This design was run with a modified .lib file in place of the original IHP SG13G2 PDK's. Gate delays, capacitances and power were changed (see the excerpt below), so these are not the results of the original IHP SG13G2. The PDK's .lef, .gds and wire RC files are unchanged.

==> src/rtl/apb_gpio_irq_if.sv <==
// APB3 bus bundle for the GPIO controller.
// The master drives the request side; the slave returns read data, ready and error.
interface apb_gpio_irq_if #(
  parameter int NPINS      = 8,
  parameter int ADDR_WIDTH = 4
);
  logic                  pselx;
  logic                  penable;
  logic                  pwrite;
  logic [ADDR_WIDTH-1:0] paddr;
  logic [NPINS-1:0]      pwdata;
  logic [NPINS-1:0]      prdata;
  logic                  pready;
  logic                  pslverr;

  modport master (
    output pselx, penable, pwrite, paddr, pwdata,
    input  prdata, pready, pslverr
  );

  modport slave (
    input  pselx, penable, pwrite, paddr, pwdata,
    output prdata, pready, pslverr
  );
endinterface

==> src/rtl/apb_gpio_irq.sv <==
// APB3 GPIO controller with programmable wait states, input synchroniser,
// per-pin edge/level interrupts (W1C status) and atomic set/clear of OUT.
module apb_gpio_irq #(
  parameter int NPINS       = 8,
  parameter int ADDR_WIDTH  = 4,
  parameter int PREADY_DEL  = 0,
  parameter int SYNC_STAGES = 2
) (
  input  logic             pclk,
  input  logic             preset,
  apb_gpio_irq_if.slave    bus,
  input  logic [NPINS-1:0] y,
  output logic [NPINS-1:0] oe,
  output logic [NPINS-1:0] pu,
  output logic [NPINS-1:0] pd,
  output logic [NPINS-1:0] a,
  output logic             irq
);

  typedef enum logic [1:0] {IDLE, SETUP, ACCESS} state_t;

  localparam logic [31:0] IDX_OE       = 32'd0;
  localparam logic [31:0] IDX_PU       = 32'd1;
  localparam logic [31:0] IDX_PD       = 32'd2;
  localparam logic [31:0] IDX_OUT      = 32'd3;
  localparam logic [31:0] IDX_IN       = 32'd4;
  localparam logic [31:0] IDX_EN       = 32'd5;
  localparam logic [31:0] IDX_TYPE     = 32'd6;
  localparam logic [31:0] IDX_POL      = 32'd7;
  localparam logic [31:0] IDX_STATUS   = 32'd8;
  localparam logic [31:0] IDX_OUT_SET  = 32'd9;
  localparam logic [31:0] IDX_OUT_CLR  = 32'd10;

  state_t           state_q, state_d;
  logic [2:0]       cnt_q;
  logic [31:0]      idx;
  logic             ready, mapped, err, wr_commit;

  logic [NPINS-1:0] oe_q, pu_q, pd_q, out_q;
  logic [NPINS-1:0] en_q, type_q, pol_q, status_q, status_d;
  logic [NPINS-1:0] sync_ff [SYNC_STAGES];
  logic [NPINS-1:0] sync_q, prev_q, evt, rd_data;

  // Zero-extend the index so indices beyond the map decode as unmapped at any width.
  assign idx       = 32'(bus.paddr);
  assign mapped    = (idx <= IDX_OUT_CLR);
  assign ready     = (state_q == ACCESS) && (cnt_q == 3'(PREADY_DEL));
  assign err       = ready && (!mapped || (bus.pwrite && idx == IDX_IN));
  assign wr_commit = bus.pselx && bus.penable && ready && bus.pwrite && !err;

  // NOTE: every signal assigned in always_comb gets a default first, so no path
  // leaves it unassigned and no latch is inferred.
  always_comb begin
    state_d = state_q;
    unique case (state_q)
      IDLE:    if (bus.pselx && !bus.penable) state_d = SETUP;
      SETUP:   state_d = bus.pselx ? ACCESS : IDLE;
      ACCESS: begin
        if (!bus.pselx)  state_d = IDLE;
        else if (ready)  state_d = bus.penable ? IDLE : SETUP;
      end
      default: state_d = IDLE;
    endcase
  end

  // NOTE: sequential state uses non-blocking assignments so every flop samples
  // the pre-edge values regardless of statement order.
  always_ff @(posedge pclk or posedge preset) begin
    if (preset) begin
      state_q <= IDLE;
      cnt_q   <= '0;
    end else begin
      state_q <= state_d;
      if (state_q == SETUP)              cnt_q <= '0;
      else if (state_q == ACCESS && !ready) cnt_q <= cnt_q + 3'd1;
    end
  end

  // Pad input synchroniser plus the previous-sample register for edge detect.
  always_ff @(posedge pclk or posedge preset) begin
    if (preset) begin
      for (int i = 0; i < SYNC_STAGES; i++) sync_ff[i] <= '0;
      prev_q <= '0;
    end else begin
      sync_ff[0] <= y;
      for (int i = 1; i < SYNC_STAGES; i++) sync_ff[i] <= sync_ff[i-1];
      prev_q <= sync_q;
    end
  end

  assign sync_q = sync_ff[SYNC_STAGES-1];

  // Edge mode follows POL for rising/falling; level mode fires while sync == POL.
  assign evt = (type_q & ((pol_q & sync_q & ~prev_q) | (~pol_q & ~sync_q & prev_q)))
             | (~type_q & ~(sync_q ^ pol_q));

  // A W1C clear and a new event on the same bit resolve to set.
  always_comb begin
    status_d = status_q;
    if (wr_commit && idx == IDX_STATUS) status_d = status_d & ~bus.pwdata;
    status_d = status_d | (evt & en_q);
  end

  always_ff @(posedge pclk or posedge preset) begin
    if (preset) begin
      oe_q     <= '0;
      pu_q     <= '0;
      pd_q     <= '0;
      out_q    <= '0;
      en_q     <= '0;
      type_q   <= '0;
      pol_q    <= '0;
      status_q <= '0;
      irq      <= 1'b0;
    end else begin
      status_q <= status_d;
      irq      <= |(status_q & en_q);
      if (wr_commit) begin
        case (idx)
          IDX_OE:      oe_q   <= bus.pwdata;
          IDX_PU:      pu_q   <= bus.pwdata;
          IDX_PD:      pd_q   <= bus.pwdata;
          IDX_OUT:     out_q  <= bus.pwdata;
          IDX_EN:      en_q   <= bus.pwdata;
          IDX_TYPE:    type_q <= bus.pwdata;
          IDX_POL:     pol_q  <= bus.pwdata;
          IDX_OUT_SET: out_q  <= out_q | bus.pwdata;
          IDX_OUT_CLR: out_q  <= out_q & ~bus.pwdata;
          default:     ;
        endcase
      end
    end
  end

  always_comb begin
    rd_data = '0;
    case (idx)
      IDX_OE:     rd_data = oe_q;
      IDX_PU:     rd_data = pu_q;
      IDX_PD:     rd_data = pd_q;
      IDX_OUT:    rd_data = out_q;
      IDX_IN:     rd_data = sync_q;
      IDX_EN:     rd_data = en_q;
      IDX_TYPE:   rd_data = type_q;
      IDX_POL:    rd_data = pol_q;
      IDX_STATUS: rd_data = status_q;
      default:    rd_data = '0;
    endcase
  end

  assign bus.pready  = ready;
  assign bus.pslverr = err;
  assign bus.prdata  = (ready && !bus.pwrite) ? rd_data : '0;

  assign oe = oe_q;
  assign pu = pu_q;
  assign pd = pd_q & ~pu_q;
  assign a  = out_q;

endmodule

==> src/flat_wrapper.sv <==
// flat-port wrapper written by rule: the top's interface ports become plain ports
module apb_gpio_irq_flat 
#(
  parameter int NPINS       = 8,
  parameter int ADDR_WIDTH  = 4,
  parameter int PREADY_DEL  = 0,
  parameter int SYNC_STAGES = 2
)
  (pclk, preset, y, oe, pu, pd, a, irq, bus_pselx, bus_penable, bus_pwrite, bus_paddr, bus_pwdata, bus_prdata, bus_pready, bus_pslverr);
  apb_gpio_irq_if #(.NPINS(NPINS), .ADDR_WIDTH(ADDR_WIDTH)) bus_i ();
  input  logic pclk;
  input  logic preset;
  input  logic [NPINS-1:0] y;
  output logic [NPINS-1:0] oe;
  output logic [NPINS-1:0] pu;
  output logic [NPINS-1:0] pd;
  output logic [NPINS-1:0] a;
  output logic irq;
  input wire logic [$bits(bus_i.pselx)-1:0] bus_pselx;
  input wire logic [$bits(bus_i.penable)-1:0] bus_penable;
  input wire logic [$bits(bus_i.pwrite)-1:0] bus_pwrite;
  input wire logic [$bits(bus_i.paddr)-1:0] bus_paddr;
  input wire logic [$bits(bus_i.pwdata)-1:0] bus_pwdata;
  output wire logic [$bits(bus_i.prdata)-1:0] bus_prdata;
  output wire logic [$bits(bus_i.pready)-1:0] bus_pready;
  output wire logic [$bits(bus_i.pslverr)-1:0] bus_pslverr;
  assign bus_i.pselx = bus_pselx;
  assign bus_i.penable = bus_penable;
  assign bus_i.pwrite = bus_pwrite;
  assign bus_i.paddr = bus_paddr;
  assign bus_i.pwdata = bus_pwdata;
  assign bus_prdata = bus_i.prdata;
  assign bus_pready = bus_i.pready;
  assign bus_pslverr = bus_i.pslverr;
  apb_gpio_irq #(.NPINS(NPINS), .ADDR_WIDTH(ADDR_WIDTH), .PREADY_DEL(PREADY_DEL), .SYNC_STAGES(SYNC_STAGES)) u_core (.pclk(pclk), .preset(preset), .bus(bus_i), .y(y), .oe(oe), .pu(pu), .pd(pd), .a(a), .irq(irq));
endmodule
==> config.mk <==
export PLATFORM = ihp-sg13g2
export DESIGN_NAME = apb_gpio_irq_flat
export DESIGN_NICKNAME = d
export VERILOG_FILES = /design/src/rtl/apb_gpio_irq_if.sv /design/src/rtl/apb_gpio_irq.sv /design/src/flat_wrapper.sv
export SDC_FILE = /design/constraint.sdc
export NUM_CORES = 1
export LEC_CHECK = 0
export ABC_AREA = 0
export BUFFER_PORTS_ARGS = -buffer_cell sg13g2_buf_1
export CORE_ASPECT_RATIO = 2
export CORE_MARGIN = 25
export CORE_UTILIZATION = 52
export CTS_BUF_LIST = sg13g2_buf_16
export DETAILED_ROUTE_END_ITERATION = 8
export LIB_FILES = /design/modified/sg13g2_stdcell_typ_1p20V_25C.lib
export PLACE_DENSITY_LB_ADDON = 0.08
export SLEW_MARGIN = 25
export SYNTH_ARGS = -nofsm -noshare
export SYNTH_HDL_FRONTEND = slang
export SYNTH_SLANG_ARGS = --single-unit
==> constraint.sdc <==
create_clock -name pclk -period 0.9 [get_ports pclk]
set_input_delay 0.045 -clock pclk [delete_from_list [all_inputs] [get_ports pclk]]
set_output_delay 0.045 -clock pclk [all_outputs]
set_load 0.01 [all_outputs]
==> ihp-sg13g2_excerpts/config.mk <==
# Some lines of ihp-sg13g2/config.mk
# A value set with ?= is a default, which the design's own settings replace.
export DONT_USE_CELLS += \
sg13g2_lgcp_1 \
sg13g2_sighold \
sg13g2_slgcp_1 \
sg13g2_dfrbp_2
export IO_PLACER_V ?= Metal2
export IO_PLACER_H ?= Metal3
export MIN_ROUTING_LAYER    ?= Metal2
export MAX_ROUTING_LAYER    ?= Metal5
==> ihp-sg13g2_excerpts/tech.lef <==
# Some lines of ihp-sg13g2/lef/sg13g2_tech.lef
LAYER Metal2
  TYPE ROUTING ;
  DIRECTION VERTICAL ;
  PITCH 0.48 ;
  WIDTH 0.20 ;
END Metal2
LAYER Metal3
  TYPE ROUTING ;
  DIRECTION HORIZONTAL ;
  PITCH 0.42 ;
  WIDTH 0.20 ;
END Metal3
LAYER Metal4
  TYPE ROUTING ;
  DIRECTION VERTICAL ;
  PITCH 0.48 ;
  WIDTH 0.20 ;
END Metal4
LAYER Metal5
  TYPE ROUTING ;
  DIRECTION HORIZONTAL ;
  PITCH 0.42 ;
  WIDTH 0.20 ;
END Metal5
# Some lines of ihp-sg13g2/lef/sg13g2_stdcell.lef
SITE CoreSite
  CLASS CORE ;
  SIZE 0.48 BY 3.78 ;
END CoreSite
==> ihp-sg13g2_excerpts/setRC.tcl <==
# Some lines of ihp-sg13g2/setRC.tcl
# Resistance in kohm and capacitance in pF, per um of wire. Final timing uses extracted values instead.
set_layer_rc -layer Metal2 -resistance 2.53519E-03 -capacitance 1.69121E-04
set_layer_rc -layer Metal3 -resistance 1.54329E-03 -capacitance 1.82832E-04
set_layer_rc -layer Metal4 -resistance 6.31424E-04 -capacitance 1.66454E-04
set_layer_rc -layer Metal5 -resistance 6.84051E-04 -capacitance 8.57431E-05
set_wire_rc -signal -resistance 2.07259E-03 -capacitance 1.73072E-04
set_wire_rc -clock -resistance 2.48603E-03 -capacitance 1.44812E-04
==> ihp-sg13g2_excerpts/modified/cells.lib <==
/* modified .lib (not the original values) */
/* An excerpt, not the whole library; the values are the modified ones that the flow read. It holds,
   for a selection of cell families, the type with the most total area after synthesis (run 1). Some
   cells of the worst setup path after synthesis (run 1) are included. Delay tables are given for
   some arcs of that path, cut to the rows and columns near its slews and loads. Where several
   tables fit an arc's edges, the slowest sets its delay; tables that set no delay on this path are
   left out. Further tables are examples, with their first few index points only. Everything else is
   left out. */
/* /design/modified/sg13g2_stdcell_typ_1p20V_25C.lib (modified) */
library (sg13g2_stdcell_typ_1p20V_25C) {
  delay_model : table_lookup;
  capacitive_load_unit (1,pf);
  leakage_power_unit : "1pW";
  time_unit : "1ns";
  voltage_unit : "1V";
  input_threshold_pct_fall : 50;
  input_threshold_pct_rise : 50;
  nom_voltage : 1.2;
  output_threshold_pct_fall : 50;
  output_threshold_pct_rise : 50;
  slew_lower_threshold_pct_fall : 20;
  slew_lower_threshold_pct_rise : 20;
  slew_upper_threshold_pct_fall : 80;
  slew_upper_threshold_pct_rise : 80;
  power_lut_template (POWER_7x7ds1) {
    variable_1 : input_transition_time;
    variable_2 : total_output_net_capacitance;
  }
  lu_table_template (TIMING_DELAY_7x7ds1) {
    variable_1 : input_net_transition;
    variable_2 : total_output_net_capacitance;
  }
  power_lut_template (passive_POWER_7x1ds1) {
    variable_1 : input_transition_time;
  }
  cell (sg13g2_a21oi_1) {
    area : 9.072;
    cell_leakage_power : 122.49;
    pin (Y) {
      direction : "output";
      function : "!((A1*A2)+B1)";
      timing () {
        related_pin : "A1";
        timing_sense : negative_unate;
        timing_type : combinational;
        cell_rise (TIMING_DELAY_7x7ds1) {
          index_1 ("0.0186, 0.0966, 0.174");
          index_2 ("0.001, 0.0234");
          values ( \
            "0.0300225, 0.11437", \
            "0.0464946, 0.135144", \
            "0.0555114, 0.152609" \
          );
        }
      }
      internal_power () {
        related_pin : "B1";
        rise_power (POWER_7x7ds1) {
          index_1 ("0.0186, 0.0966");
          index_2 ("0.001, 0.0234");
          values ( \
            "0.00240321, 0.0028827", \
            "0.00233951, 0.00261601" \
          );
        }
      }
    }
    pin (A1) {
      direction : "input";
      capacitance : 0.00310434;
    }
    pin (A2) {
      direction : "input";
      capacitance : 0.00314097;
    }
    pin (B1) {
      direction : "input";
      capacitance : 0.00296464;
    }
  }
  cell (sg13g2_and2_1) {
    area : 9.072;
    cell_leakage_power : 101.831;
    pin (X) {
      direction : "output";
      function : "(A*B)";
    }
    pin (A) {
      direction : "input";
      capacitance : 0.00251713;
    }
    pin (B) {
      direction : "input";
      capacitance : 0.00251076;
    }
  }
  cell (sg13g2_and2_2) {
    area : 10.8864;
    pin (X) {
      direction : "output";
      function : "(A*B)";
      timing () {
        related_pin : "B";
        timing_sense : positive_unate;
        timing_type : combinational;
        cell_rise (TIMING_DELAY_7x7ds1) {
          index_1 ("0.0966, 0.174, 0.3294");
          index_2 ("0.001, 0.0468");
          values ( \
            "0.100788, 0.166764", \
            "0.121471, 0.18892", \
            "0.152567, 0.223117" \
          );
        }
      }
    }
    pin (A) {
      direction : "input";
      capacitance : 0.00251325;
    }
    pin (B) {
      direction : "input";
      capacitance : 0.00252769;
    }
  }
  cell (sg13g2_buf_2) {
    area : 9.072;
    cell_leakage_power : 119.82;
    pin (X) {
      direction : "output";
      function : "A";
    }
    pin (A) {
      direction : "input";
      capacitance : 0.0031693;
    }
  }
  cell (sg13g2_buf_8) {
    area : 23.5872;
    pin (X) {
      direction : "output";
      function : "A";
      timing () {
        related_pin : "A";
        timing_sense : positive_unate;
        timing_type : combinational;
        cell_rise (TIMING_DELAY_7x7ds1) {
          index_1 ("0.0186, 0.0966");
          index_2 ("0.001, 0.1872");
          values ( \
            "0.0335222, 0.0772266", \
            "0.0562071, 0.100617" \
          );
        }
      }
    }
    pin (A) {
      direction : "input";
      capacitance : 0.0103646;
    }
  }
  cell (sg13g2_dfrbpq_1) {
    area : 48.9888;
    cell_leakage_power : 290.994;
    pin (Q) {
      direction : "output";
      function : "IQ";
      timing () {
        related_pin : "CLK";
        timing_sense : non_unate;
        timing_type : rising_edge;
        cell_rise (TIMING_DELAY_7x7ds1) {
          index_1 ("0.0186, 0.0966");
          index_2 ("0.039, 0.0648, 0.108");
          values ( \
            "0.180113, 0.228985, 0.310273", \
            "0.206131, 0.254759, 0.336102" \
          );
        }
      }
    }
    pin (CLK) {
      direction : "input";
      capacitance : 0.00252041;
      internal_power () {
        rise_power (passive_POWER_7x1ds1) {
          index_1 ("0.0186, 0.0966, 0.174");
          values ( \
            "0.0113782, 0.0109803, 0.0110075" \
          );
        }
      }
    }
    pin (D) {
      direction : "input";
      capacitance : 0.00129185;
    }
    pin (RESET_B) {
      direction : "input";
      capacitance : 0.00462886;
    }
    ff (IQ,IQN) {
      clear : "RESET_B'";
      clocked_on : "CLK";
      next_state : "D";
    }
  }
  cell (sg13g2_inv_1) {
    area : 5.4432;
    cell_leakage_power : 30.8716;
    pin (Y) {
      direction : "output";
      function : "!(A)";
    }
    pin (A) {
      direction : "input";
      capacitance : 0.00395708;
    }
  }
  cell (sg13g2_inv_16) {
    area : 34.4736;
    pin (Y) {
      direction : "output";
      function : "!(A)";
      timing () {
        related_pin : "A";
        timing_sense : negative_unate;
        timing_type : combinational;
        cell_fall (TIMING_DELAY_7x7ds1) {
          index_1 ("0.0966, 0.174, 0.3294");
          index_2 ("0.001, 0.3744, 0.624");
          values ( \
            "0.0187032, 0.0654329, 0.0859367", \
            "0.0230517, 0.0838215, 0.107881", \
            "0.0284959, 0.111383, 0.142406" \
          );
        }
      }
    }
    pin (A) {
      direction : "input";
      capacitance : 0.060086;
    }
  }
  cell (sg13g2_mux2_1) {
    area : 18.144;
    cell_leakage_power : 169.974;
    pin (X) {
      direction : "output";
      function : "(!S*A0)+(S*A1)";
      timing () {
        related_pin : "S";
        timing_sense : negative_unate;
        timing_type : combinational;
        when : "(A0 * !A1)";
        cell_fall (TIMING_DELAY_7x7ds1) {
          index_1 ("0.0186, 0.0966");
          index_2 ("0.001, 0.0234");
          values ( \
            "0.0873224, 0.128951", \
            "0.108355, 0.149938" \
          );
        }
      }
      internal_power () {
        related_pin : "S";
        rise_power (POWER_7x7ds1) {
          index_1 ("0.0186, 0.0966, 0.174");
          index_2 ("0.001, 0.0234, 0.039");
          values ( \
            "0.00835063, 0.00870078, 0.00872608", \
            "0.0082666, 0.00859899, 0.00865272", \
            "0.00823789, 0.00850515, 0.00856182" \
          );
        }
      }
    }
    pin (A0) {
      direction : "input";
      capacitance : 0.00280836;
    }
    pin (A1) {
      direction : "input";
      capacitance : 0.00291346;
    }
    pin (S) {
      direction : "input";
      capacitance : 0.00510081;
    }
  }
  cell (sg13g2_nand2_1) {
    area : 7.2576;
    cell_leakage_power : 39.8103;
    pin (Y) {
      direction : "output";
      function : "!(A*B)";
      timing () {
        related_pin : "A";
        timing_sense : negative_unate;
        timing_type : combinational;
        cell_rise (TIMING_DELAY_7x7ds1) {
          index_1 ("0.0186, 0.0966, 0.174");
          index_2 ("0.001, 0.0234, 0.039");
          values ( \
            "0.0122677, 0.0469046, 0.0702518", \
            "0.023601, 0.069937, 0.0941171", \
            "0.0292568, 0.0881863, 0.115254" \
          );
        }
      }
    }
    pin (A) {
      direction : "input";
      capacitance : 0.0026262;
    }
    pin (B) {
      direction : "input";
      capacitance : 0.00271009;
    }
  }
  cell (sg13g2_nor2b_1) {
    area : 9.072;
    cell_leakage_power : 82.0625;
    pin (Y) {
      direction : "output";
      function : "!(A+!B_N)";
    }
    pin (A) {
      direction : "input";
      capacitance : 0.0040344;
    }
    pin (B_N) {
      direction : "input";
      capacitance : 0.00312698;
    }
  }
  cell (sg13g2_nor4_2) {
    area : 21.7728;
    pin (Y) {
      direction : "output";
      function : "!(A+B+C+D)";
      timing () {
        related_pin : "A";
        timing_sense : negative_unate;
        timing_type : combinational;
        cell_rise (TIMING_DELAY_7x7ds1) {
          index_1 ("0.0186, 0.0966");
          index_2 ("0.001, 0.0468");
          values ( \
            "0.106756, 0.370669", \
            "0.131194, 0.395635" \
          );
        }
      }
    }
    pin (A) {
      direction : "input";
      capacitance : 0.00794725;
    }
    pin (B) {
      direction : "input";
      capacitance : 0.00788968;
    }
    pin (C) {
      direction : "input";
      capacitance : 0.00782744;
    }
    pin (D) {
      direction : "input";
      capacitance : 0.00763688;
    }
  }
  cell (sg13g2_o21ai_1) {
    area : 9.072;
    cell_leakage_power : 93.7136;
    pin (Y) {
      direction : "output";
      function : "!((A1+A2)*B1)";
      timing () {
        related_pin : "A1";
        timing_sense : negative_unate;
        timing_type : combinational;
        cell_rise (TIMING_DELAY_7x7ds1) {
          index_1 ("0.0186, 0.0966, 0.174");
          index_2 ("0.001, 0.0234");
          values ( \
            "0.062831, 0.210209", \
            "0.0896274, 0.24067", \
            "0.107051, 0.266739" \
          );
        }
      }
    }
    pin (A1) {
      direction : "input";
      capacitance : 0.00333783;
    }
    pin (A2) {
      direction : "input";
      capacitance : 0.00330719;
    }
    pin (B1) {
      direction : "input";
      capacitance : 0.00317753;
    }
  }
  cell (sg13g2_or2_1) {
    area : 9.072;
    cell_leakage_power : 88.4691;
    pin (X) {
      direction : "output";
      function : "(A+B)";
      timing () {
        related_pin : "A";
        timing_sense : positive_unate;
        timing_type : combinational;
        cell_rise (TIMING_DELAY_7x7ds1) {
          index_1 ("0.0186, 0.0966, 0.174");
          index_2 ("0.001, 0.0234");
          values ( \
            "0.0349474, 0.0758514", \
            "0.0579888, 0.0992174", \
            "0.0728481, 0.114616" \
          );
        }
      }
    }
    pin (A) {
      direction : "input";
      capacitance : 0.00266625;
    }
    pin (B) {
      direction : "input";
      capacitance : 0.00248089;
    }
  }
  cell (sg13g2_xnor2_1) {
    area : 14.5152;
    cell_leakage_power : 97.3835;
    pin (Y) {
      direction : "output";
      function : "!(A^B)";
      timing () {
        related_pin : "A";
        timing_sense : non_unate;
        timing_type : combinational;
        cell_rise (TIMING_DELAY_7x7ds1) {
          index_1 ("0.0186, 0.0966");
          index_2 ("0.001, 0.0234, 0.039");
          values ( \
            "0.0310058, 0.106257, 0.157518", \
            "0.0467045, 0.124592, 0.176061" \
          );
        }
      }
    }
    pin (A) {
      direction : "input";
      capacitance : 0.00674615;
    }
    pin (B) {
      direction : "input";
      capacitance : 0.00610597;
    }
  }
}
The following results are with the modified .lib, not the original.
# Use of the excerpt's cells after synthesis (run 1)
synth_cells_by_type:
  columns: ["cell_type", "count", "area_um2"]
  rows:
  - ["dfrbpq_1", 94, 4604.9]
  - ["mux2_1", 64, 1161.2]
  - ["a21oi_1", 41, 372.0]
  - ["o21ai_1", 31, 281.2]
  - ["nand2_1", 33, 239.5]
  - ["nor2b_1", 21, 190.5]
  - ["buf_2", 12, 108.9]
  - ["buf_8", 4, 94.3]
  - ["inv_1", 17, 92.5]
  - ["and2_1", 7, 63.5]
  - ["nor4_2", 2, 43.5]
  - ["xnor2_1", 3, 43.5]
  - ["inv_16", 1, 34.5]
  - ["and2_2", 3, 32.7]
  - ["or2_1", 2, 18.1]
  - ["other types (18)", 115, 1227.6]
  - ["all cells", 450, 8608.5]

# Cell delays on the worst setup path before layout (run 1)
# Ideal clock, no wire load.
synth_path_start:
  kind: "register to register"
  launch_clk_at_ns: 0.0000
synth_arcs:
  columns: ["cell_type", "pins", "edge_in_out", "input_transition_ns", "load_pF", "cell_delay_ns"]
  rows:
  - ["dfrbpq_1", "CLK -> Q", "rise -> rise", 0.0000, 0.0718, 0.2360]
  - ["inv_16", "A -> Y", "rise -> fall", 0.2020, 0.0312, 0.0293]
  - ["nor4_2", "A -> Y", "fall -> rise", 0.0214, 0.0130, 0.1767]
  - ["and2_2", "B -> X", "rise -> rise", 0.1637, 0.0107, 0.1329]
  - ["and2_2", "A -> X", "rise -> rise", 0.0373, 0.0105, 0.0899]
  - ["buf_8", "A -> X", "rise -> rise", 0.0357, 0.0412, 0.0480]
  - ["mux2_1", "S -> X", "rise -> fall", 0.0207, 0.0013, 0.0884]
synth_path_end:
  arrival_time_ns: 0.8012
  required_ns: 0.8201
  slack_ns: 0.0189

The following results are with the modified .lib, not the original.
==> summary.md, run 1 <==
| Metric | Value |
|---|---|
| Number of H-tree levels | 4 |
| Min Hold Slack | 0.07125 ns |
| Avg Cell Area, Syn | ~19 sq um |
| Tightest Pin Transition | 0.1993 ns |
| Starting DRT DRC Count | 248 |
| IO Port Bufs | 67 |
| Clk buf depth | 2 |
| Total CTS buffers | 17 |
| Row count | 47 |
| Inst Count DP | 561 |
| # setup viols final | 10 |
| Nets | between 600 and 700 |
| Peak VDD IR | 11.02 mV |
| Vias in the first global route | 4041 |
| Flop pwr share | 0.617 |
| Share of layout cells above drive strength 1 | 0.1475 |
| P_sw | roughly 1.7 mW |
| Finished Layout Cells | roughly 620 |
| Run status | complete, but fails checks |
| Antenna Violating Nets Remaining | 0 |
| DIE WIDTH | 141.0 um |
| Vias per cell | 6.481 |
| Hold Crit Class | input pin to register |
| Io pins | 68 |
| Synth warn | 1 |
| Pins Over Slew Limit | 0 |
| All-layer global routing usage | 0.08211 |
| Sw Ratio | 0.1722 |
| Pre-Repair DR Iteration Count | 4 |
| CP Capture Type | register |
| Most frequent cells in the layout | 125 x buf_1, 93 x dfrbpq_1, 64 x mux2_1 |
| Final TNS setup | -0.1874 ns |
| Worst-skew pair later-pin latency | 0.15 ns |
| Clk sink count | 94 |
| Initial antenna violation count | 0 |
| Pleak | roughly 330 nW |
| Worst Path Arrival | 0.98 ns |
| Gpl congestion | 0.5188 |
| Worst setup margin | -0.02916 ns |
| Mapped Cells | between 400 and 500 |
| Layout area overhead | 26.22% |
| Crit Path Category | register to register |
| Commonest non-fill, non-tap cell in the layout | buf_1 |
| Total number of vias | 3999 |
| Cell Area, Placed | between 9000 and 10000 sq um |
| Final Cycle Share | 1.032 |
| Sequential element share of the synthesized area | 0.5349 |
| CP required | 0.95 ns |
| Drt total wl | 19.59 mm |
| Worst setup SP type | register |
| Max-slew headroom | 0.9205 |
| Fin. Hold Viols | 0 |
| Drc violations | 0 |
| Largest net degree at the start of global routing | 17 |
| Worst-path maximum fanout | 7 |
| Max-fanout violation count | 1 |
| CTS tree | built |
| Yosys cell types | 33 |
| Die footprint | 32700 sq um |
| Clock power frac | 0.328 |
| Clk root buf | buf_16 |
| Syn_nets | 475 |
| Top_reg_cell synth | dfrbpq_1 |
| Internal | 8.001 mW |
| Post-DP HPWL | 14.92 mm |
| WL per Instance | 31.76 um |
| Tap Count | 0 |
| PwrDens | ~900 nW/um^2 |
| ANT cells | 0 |
| Cell Area, Synth | 8609 sq um |
| Clk_skew | 0.03149 ns |
| Global-route wire length before repair | 29.13 mm |
| Core ar. | between 15000 and 20000 sq um |
| Fmax | 1.076 GHz |
| R2R Setup Slk | -0.03 ns |
| Gate power share | 0.055 |
| Die H | about 230 um |
| Initial Util | 0.5370 |
| Register bit count reported by yosys | between 90 and 100 |
| Reg clk slew, reported paths | 0.01 ns |
| RSZ-0062 raised after global routing | yes |
| Final min period | roughly 0.93 ns |
| Maxcap violations | 0 |
| Failing checks | fanout limit, setup timing |
| Global route overflow | 0 |
| Post-route cell area | 10870 sq um |
-- sequential cells by signal, indices dropped and copies added (netlist names) --
signal and cells:
u_core.cnt_q 3, u_core.state_q 2, u_core.pol_q 8, u_core.pu 8
u_core.type_q 8, u_core.oe 8, u_core.sync_q 8, u_core.sync_ff 8
u_core.prev_q 8, u_core.pd_q 8, u_core.a 8, u_core.status_q 8
u_core.en_q 8, u_core.irq 1
-- through the flow --
step | power, mW | setup slack [ns] | utilization
3_5_place_dp | 6.481 | -0.03712 | 0.5850
2_1_floorplan | 6.287 | 0.01890 | -
3_3_place_gp | 6.475 | -0.009908 | 0.5850
5_1_grt | 9.921 | -0.05893 | 0.6778
4_1_cts | 9.697 | 0.0001258 | 0.6450
6_report | 9.665 | -0.02916 | 0.6778
-- cell families (layout without fill, tap and decap cells) --
| kind of cell | Yosys count | in the layout | synth area share |
|---|---|---|---|
| AO/OA/AOI/OAI | 101 | 101 | 0.1158 |
| XOR/XNOR | 3 | 3 | 0.005058 |
| buffers and inverters | 52 | 219 | 0.05944 |
| flip-flops | 94 | 94 | 0.5349 |
| multiplexers | 67 | 67 | 0.1482 |
| AND/OR/NAND/NOR | 133 | 133 | 0.1366 |
-- critical path, cell delays in order, from the launching register on --
cell	delay (ns)
dfrbpq_1	0.12
or3_1	0.12
nor4_2	0.15
buf_2	0.07
buf_1	0.04
and4_1	0.14
buf_2	0.06
buf_8	0.05
buf_8	0.04
a21oi_2	0.03
a21oi_2	0.03
-- routing by layer --
metal / vias to the layer above / track usage / wire length [um] / part of all wire
Metal5: - / 0 / 11 / 0.00056
Metal4: 2 / 0.002930 / 1152 / 0.059
Metal3: 122 / 0.1201 / 8037 / 0.41
Metal2: 1871 / 0.2159 / 10390 / 0.53
Metal1: 2004 / - / - / -
-- power by group through the flow --
stage / sequential (mW) / combinational, mW / clock, mW
2_1_floorplan: 5.97 / 0.315 / 0
3_3_place_gp: 5.99 / 0.489 / 0
3_5_place_dp: 5.99 / 0.494 / 0
4_1_cts: 5.96 / 0.512 / 3.22
5_1_grt: 5.97 / 0.589 / 3.36
6_report: 5.96 / 0.536 / 3.17
-- repair_timing --
item,in CTS,in global routing
hold endpoints to repair,8,4
pin swaps,0,15
resized for setup,1,56
setup buffers,2,26
hold buffers,8,4
setup endpoints to repair,9,68
-- area by class of cell --
class | count | area (sq um)
fill | 742 | 5166
sequential | 94 | 4607
multi-input combinational | 304 | 3556
timing repair buffer | 182 | 1793
clock buffer | 17 | 771.1
inverter | 18 | 128.8
clock inverter | 2 | 10.89
-- Yosys cell counts (4+ instances only) --
cell / instances / area, sq um
a22oi_1: 21 / 227.8
nand2_1: 33 / 239.5
inv_1: 17 / 92.53
buf_2: 12 / 108.9
a221oi_1: 4 / 58.06
nand3_1: 18 / 163.3
buf_4: 7 / 101.6
dfrbpq_1: 94 / 4605
and2_1: 7 / 63.50
buf_8: 4 / 94.35
a21oi_2: 4 / 58.06
a21oi_1: 41 / 372.0
buf_1: 11 / 79.83
nor3_1: 10 / 90.72
nor2b_1: 21 / 190.5
nor2_1: 24 / 174.2
mux2_1: 64 / 1161
o21ai_1: 31 / 281.2
-- final timing paths --
path,startpoint,depth (start not counted),to
min,bus_pwdata[4],2,u_core.pu[4]
min reg2reg,u_core.sync_ff[13],0,u_core.sync_q[5]
min in group asynchronous,preset,3,u_core.pu[4]
max,u_core.cnt_q[1],10,u_core.a[0]
max reg2reg,u_core.cnt_q[1],10,u_core.a[0]
max in group asynchronous,preset,5,u_core.prev_q[5]
No activity file was read; power rests on OpenSTA's default activity.
==> inputs of run 2 (changes only) <==
- PLACE_DENSITY: not set -> 0.74
- PLACE_DENSITY_LB_ADDON: 0.08 -> not set
- clock period: 0.9 -> 0.8 ns (I/O delays scaled with it)
The following results are with the modified .lib, not the original.
==> run 2 against run 1 <==
The flow still finishes with violations (fanout limit, setup timing). Worst hold slack got worse by 0.014 ns. Setup slack got worse by 0.052 ns. Global-route usage increased by 0.21 points. Core utilization increased by 1.3 points. Count of clock-buffer cells in the layout unchanged. Largest power group unchanged. Via count increased by 4.2%. Clock skew decreased by 0.0038 ns. Flip-flop and latch count unchanged. Register-to-register slack got worse by 0.05 ns. Sequential power increased by 13%.
==> summary.md, run 2 (same netlist as run 1, synthesis figures left out) <==
| Metric | Value |
|---|---|
| # fillers | 715 (was 742) |
| Die H | 232.0 um (unchanged) |
| Finished Layout Cells | 642 (was 617) |
| CP Capture Type | register (unchanged) |
| # setup viols final | 67 (was 10) |
| Pleak | 324.8 nW (was 332.8 nW) |
| Hold Crit Class | input pin to async pin (was input pin to register) |
| RSZ-0062 raised after global routing | yes (unchanged) |
| DIE WIDTH | 141.0 um (unchanged) |
| Run status | complete, but fails checks (unchanged) |
| Drc violations | 0 (unchanged) |
| Total number of vias | 4166 (was 3999) |
| Io pins | 68 (unchanged) |
| Crit Path Category | register to register (unchanged) |
| Starting DRT DRC Count | 306 (was 248) |
| Final Cycle Share | 1.101 (was 1.032) |
| Commonest non-fill, non-tap cell in the layout | buf_1 (unchanged) |
| Worst-skew pair later-pin latency | 0.15 ns (about the same) |
| Clk buf depth | 2 (unchanged) |
| Final TNS setup | -2.315 ns (was -0.1874 ns) |
| Global-route wire length before repair | 29.66 mm (was 29.13 mm) |
| Fin. Hold Viols | 0 (unchanged) |
| Slowest cell on the critical path | and2_2 (was nor4_2) |
| ANT cells | 0 (unchanged) |
| Initial Util | 0.5370 (unchanged) |
| Initial antenna violation count | 0 (unchanged) |
| Worst setup SP type | register (unchanged) |
| Die footprint | 32700 sq um (unchanged) |
| All-layer global routing usage | 0.08417 (was 0.08211) |
| Tightest Pin Transition | 0.1553 ns (was 0.1993 ns) |
| Gpl congestion | 0.5354 (was 0.5188) |
| Buffers and inverters on the worst path | 3 (was 5) |
| PwrDens | 995.6 nW/um^2 (was 889.4 nW/um^2) |
| Worst-path maximum fanout | 6 (was 7) |
| CP Cell Sequence | or3_1 -> nor4_2 -> and2_2 -> and2_2 -> buf_8 -> buf_8 -> buf_16 -> mux2_1 (was or3_1 -> nor4_2 -> buf_2 -> buf_1 -> and4_1 -> buf_2 -> buf_8 -> buf_8 -> a21oi_2 -> a21oi_2) |
| Max-fanout violation count | 1 (unchanged) |
| Drt total wl | 20.20 mm (was 19.59 mm) |
| Worst Path Arrival | 0.95 ns (was 0.98 ns) |
| Reg clk slew, reported paths | 0.01 ns (about the same) |
| Fmax | 1.135 GHz (was 1.076 GHz) |
| Pins Over Slew Limit | 0 (unchanged) |
| Total CTS buffers | 17 (unchanged) |
| Row count | 47 (unchanged) |
| CTS tree | built (unchanged) |
| Crit path max-delay family | simple AND/OR/NAND/NOR gates (unchanged) |
| Clk sink count | 94 (unchanged) |
| R2R Setup Slk | -0.08 ns (was -0.03 ns) |
| Vias in the first global route | 4092 (was 4041) |
| Largest net degree at the start of global routing | 17 (unchanged) |
| Inst Count DP | 568 (was 561) |
| Tap Count | 0 (unchanged) |
| Antenna Violating Nets Remaining | 0 (unchanged) |
| Final min period | 0.8808 ns (was 0.9292 ns) |
| Post-Place Worst Slack | -0.03846 ns (was -0.03712 ns) |
| CP required | 0.86 ns (was 0.95 ns) |
| Clk root buf | buf_16 (unchanged) |
| Layout area overhead | 28.60% (was 26.22%) |
| Clk_skew | 0.02766 ns (was 0.03149 ns) |
| Nets | 654 (was 642) |
| Global route overflow | 0 (unchanged) |
| Vias per cell | 6.489 (was 6.481) |
| Core ar. | 16030 sq um (unchanged) |
| Peak VDD IR | 12.97 mV (was 11.02 mV) |
| Most frequent cells in the layout | 128 x buf_1, 93 x dfrbpq_1, 64 x mux2_1 (was 125 x buf_1, 93 x dfrbpq_1, 64 x mux2_1) |
| Maxcap violations | 0 (unchanged) |
| WL per Instance | 31.46 um (was 31.76 um) |
| Slowest cell delay on critical path | 0.13 ns (was 0.15 ns) |
| Post-DP HPWL | 15.23 mm (was 14.92 mm) |
| Pre-Repair DR Iteration Count | 5 (was 4) |
| IO Port Bufs | 67 (unchanged) |
| Number of H-tree levels | 4 (unchanged) |
| Max-slew headroom | 0.9381 (was 0.9205) |
| Worst setup margin | -0.08079 ns (was -0.02916 ns) |
| Share of layout cells above drive strength 1 | 0.1636 (was 0.1475) |
| Failing checks | fanout limit, setup timing (unchanged) |
==> run 2: changes by cell type in the layout (fill, tap and decap cells not counted), moves of 2 or more <==
cell / change
inv_1: +13
buf_2: +10
a21oi_1: -3
a21oi_2: +3
and4_1: -3
and4_2: +3
buf_1: +3
buf_8: -2
==> run 2: worst paths after layout <==
kind / to / cells after the start / startpoint
setup / recovery: u_core.pu[2] / 8 / u_core.cnt_q[0]
hold / removal: u_core.sync_ff[15] / 2 / preset
setup reg to reg: u_core.pu[2] / 8 / u_core.cnt_q[0]
hold reg to reg: u_core.sync_q[5] / 0 / u_core.sync_ff[13]
max in group asynchronous: u_core.en_q[7] / 5 / preset
min in group pclk: u_core.en_q[4] / 2 / bus_pwdata[4]
==> run 2: repair_timing <==
item | CTS | global route
resized for setup | 24 | 44
setup endpoints to repair | 37 | 73
pin swaps | 9 | 10
hold endpoints to repair | 8 | 7
gates cloned | 0 | 0
setup buffers | 7 | 27
hold buffers | 8 | 5
==> run 2: stage by stage <==
step | area (sq um) | utilization | power [mW] | hold WS (ns)
CTS | 10570 | 0.6596 | 11.02 | 0.01703
finish | 11070 | 0.6906 | 11.02 | 0.05707
global placement | 9429 | 0.5882 | 7.270 | 0.09176
global route | 11070 | 0.6906 | 11.30 | 0.02811
floorplan | 8613 | - | 7.074 | 0.06192
detailed placement | 9437 | 0.5886 | 7.288 | 0.09262
==> run 2: cell type report <==
class | count | area, sq um | share of cell area
Clock inverter | 15 | 81.65 | 0.007375
Inverter | 18 | 128.8 | 0.01164
Timing Repair Buffer | 194 | 1905 | 0.1721
Multi-Input combinational cell | 304 | 3578 | 0.3232
Sequential cell | 94 | 4607 | 0.4161
Clock buffer | 17 | 771.1 | 0.06965
==> run 2: report_power, final <==
part	switching, mW	internal (mW)	total (mW)
clock	1.53	2.17	3.70
combinational	0.373	0.234	0.607
sequential	0.0737	6.64	6.71
total	1.98	9.04	11.0
==> run 2: metal layers <==
| metal | GRT usage | up-vias | routed length [um] |
|---|---|---|---|
| Metal3 | 0.1169 | 191 | 7969 |
| Metal2 | 0.2260 | 1934 | 10610 |
| Metal4 | 0.006139 | 2 | 1565 |
| Metal5 | 0 | - | 49 |
| Metal1 | - | 2039 | - |
==> inputs of run 3 (changes only) <==
- SETUP_SLACK_MARGIN: not set -> 0.5
The following results are with the modified .lib, not the original.
==> run 3 against run 2 <==
The flow still finishes with violations (fanout limit, setup timing). Via count is 1.4% higher. First-iteration DRC count is 39% higher. Wire length is 3.6% higher. Largest cell class unchanged. Largest power group unchanged.
==> summary.md, run 3 (same netlist as run 1, synthesis figures left out) <==
| Metric | Value |
|---|---|
| DIE WIDTH | 141.0 um (unchanged) |
| CP Capture Type | register (unchanged) |
| Max-slew headroom | 0.9061 (was 0.9381) |
| Gpl congestion | 0.5439 (was 0.5354) |
| Global route overflow | 0 (unchanged) |
| Pleak | 325.3 nW (was 324.8 nW) |
| Largest net degree at the start of global routing | 17 (unchanged) |
| Total CTS buffers | 17 (unchanged) |
| Core ar. | 16030 sq um (unchanged) |
| Clk root buf | buf_16 (unchanged) |
| Tap Count | 0 (unchanged) |
| Worst setup SP type | register (unchanged) |
| Antenna Violating Nets Remaining | 0 (unchanged) |
| Vias per cell | 6.780 (was 6.489) |
| Run status | complete, but fails checks (unchanged) |
| Worst setup margin | -0.05674 ns (was -0.08079 ns) |
| Final min period | 0.8567 ns (was 0.8808 ns) |
| Crit Path Category | register to register (unchanged) |
| Drc violations | 0 (unchanged) |
| Post-DP HPWL | 15.71 mm (was 15.23 mm) |
| Drt total wl | 20.92 mm (was 20.20 mm) |
| Pins Over Slew Limit | 0 (unchanged) |
| All-layer global routing usage | 0.08829 (was 0.08417) |
| Cell Area, Placed | 9576 sq um (was 9437 sq um) |
| Most frequent cells in the layout | 79 x buf_1, 66 x buf_2, 64 x mux2_1 (was 128 x buf_1, 93 x dfrbpq_1, 64 x mux2_1) |
| Io pins | 68 (unchanged) |
| # fillers | 714 (was 715) |
| PwrDens | 1003 nW/um^2 (was 995.6 nW/um^2) |
| Final Cycle Share | 1.071 (was 1.101) |
| Share of layout cells above drive strength 1 | 0.3162 (was 0.1636) |
| Tightest Pin Transition | 0.2356 ns (was 0.1553 ns) |
| CTS tree | built (unchanged) |
| Buffers and inverters on the worst path | 4 (was 3) |
| Starting DRT DRC Count | 424 (was 306) |
| Nets | 635 (was 654) |
| Vias in the first global route | 4146 (was 4092) |
| Finished Layout Cells | 623 (was 642) |
| Worst-skew pair later-pin latency | 0.13 ns (was 0.15 ns) |
| Fin. Hold Viols | 0 (unchanged) |
| CP Cell Sequence | inv_16 -> nor4_2 -> buf_2 -> and4_2 -> buf_2 -> buf_8 -> a21oi_2 -> a21oi_2 (was or3_1 -> nor4_2 -> and2_2 -> and2_2 -> buf_8 -> buf_8 -> buf_16 -> mux2_1) |
| Maxcap violations | 0 (unchanged) |
| Tot Pwr | 11.12 mW (was 11.02 mW) |
| Crit path max-delay family | simple AND/OR/NAND/NOR gates (unchanged) |
| Clk_skew | 0.008773 ns (was 0.02766 ns) |
| Fmax | 1.167 GHz (was 1.135 GHz) |
| Max-fanout violation count | 1 (unchanged) |
| Inst Count DP | 572 (was 568) |
| Post-route cell area | 11090 sq um (was 11070 sq um) |
| Pre-Repair DR Iteration Count | 4 (was 5) |
| Failing checks | fanout limit, setup timing (unchanged) |
| CP required | 0.85 ns (was 0.86 ns) |
| Peak VDD IR | 13.69 mV (was 12.97 mV) |
| Die H | 232.0 um (unchanged) |
| Hold Crit Class | input pin to register (was input pin to async pin) |
| Initial antenna violation count | 0 (unchanged) |
| Layout area overhead | 28.83% (was 28.60%) |
| Multi-input gate area | 3649 sq um (was 3578 sq um) |
| Die footprint | 32700 sq um (unchanged) |
| Clk sink count | 94 (unchanged) |
| Number of H-tree levels | 4 (unchanged) |
| Slowest cell delay on critical path | 0.18 ns (was 0.13 ns) |
| Initial Util | 0.5370 (unchanged) |
| WL per Instance | 33.57 um (was 31.46 um) |
| Commonest non-fill, non-tap cell in the layout | buf_1 (unchanged) |
| Slowest cell on the critical path | dfrbpq_2 (was and2_2) |
| Global-route wire length before repair | 30.95 mm (was 29.66 mm) |
| Row count | 47 (unchanged) |
| # setup viols final | 42 (was 67) |
| IO Port Bufs | 67 (unchanged) |
| RSZ-0062 raised after global routing | yes (unchanged) |
| Worst Path Arrival | 0.90 ns (was 0.95 ns) |
| Clk buf depth | 2 (unchanged) |
| Reg clk slew, reported paths | 0.01 ns (about the same) |
| ANT cells | 0 (unchanged) |
| Total number of vias | 4224 (was 4166) |
| Util after Layout | 0.6918 (was 0.6906) |
| Worst-path maximum fanout | 8 (was 6) |
| Register area | 4676 sq um (was 4607 sq um) |
==> run 3: cell count changes in the layout (fill, tap and decap cells not counted), sizes merged <==
cell         before  now
buf             198  184
dlygate4sd3      13    8
==> run 3: final timing paths <==
kind,startpoint,end,slack [ns],cells after the start
worst max-delay path,u_core.state_q[1],u_core.a[2],-0.06,8
worst min-delay path,bus_pselx,u_core.state_q[1],0.04,2
worst max register to register,u_core.state_q[1],u_core.a[2],-0.06,8
worst min register to register,u_core.sync_ff[11],u_core.sync_q[3],0.13,0
max in group asynchronous,preset,u_core.pu[6],0.52,4
min in group asynchronous,preset,u_core.sync_ff[9],0.08,2
==> run 3: power by group <==
| part | total (mW) | switching [mW] | internal [mW] |
|---|---|---|---|
| clock network | 3.75 | 1.57 | 2.18 |
| registers | 6.74 | 0.0787 | 6.66 |
| logic | 0.641 | 0.391 | 0.250 |
| total | 11.1 | 2.04 | 9.08 |
==> run 3: worst register-to-register path, delay by kind of cell, from the launching register on <==
family | cells | stage delay [ns]
compound gates | 2 | 0.07
flops | 1 | 0.18
buf+inv | 4 | 0.21
simple gates | 2 | 0.31
==> run 3: what timing repair did <==
item,in CTS,in global routing
setup endpoints to repair,133,147
pin swaps,4,10
setup buffers,3,8
hold buffers,8,0
endpoints found under the hold margin,8,0
gates resized for setup,101,39
==> run 3: cell type report <==
type,count,area share
clock inverters,15,0.007361
clock buffers,17,0.06952
multi-input cells,304,0.3290
inverters,18,0.01325
flip-flops and latches,94,0.4216
repair buffers,175,0.1593
==> run 3: through the flow <==
stage	hold slack, ns	setup TNS, ns	worst slack [ns]
3_5_place_dp	0.09203	-0.6119	-0.03949
4_1_cts	0.02331	-1.180	-0.05006
6_report	0.04286	-1.298	-0.05674
3_3_place_gp	0.09198	-0.7023	-0.04994
5_1_grt	0.03108	-3.071	-0.09107
2_1_floorplan	0.06192	-0.1599	-0.01999
==> run 3: layer usage <==
layer	track usage	wire, um
Metal5	0	54
Metal4	0.01116	2168
Metal3	0.1204	8150
Metal2	0.2352	10540
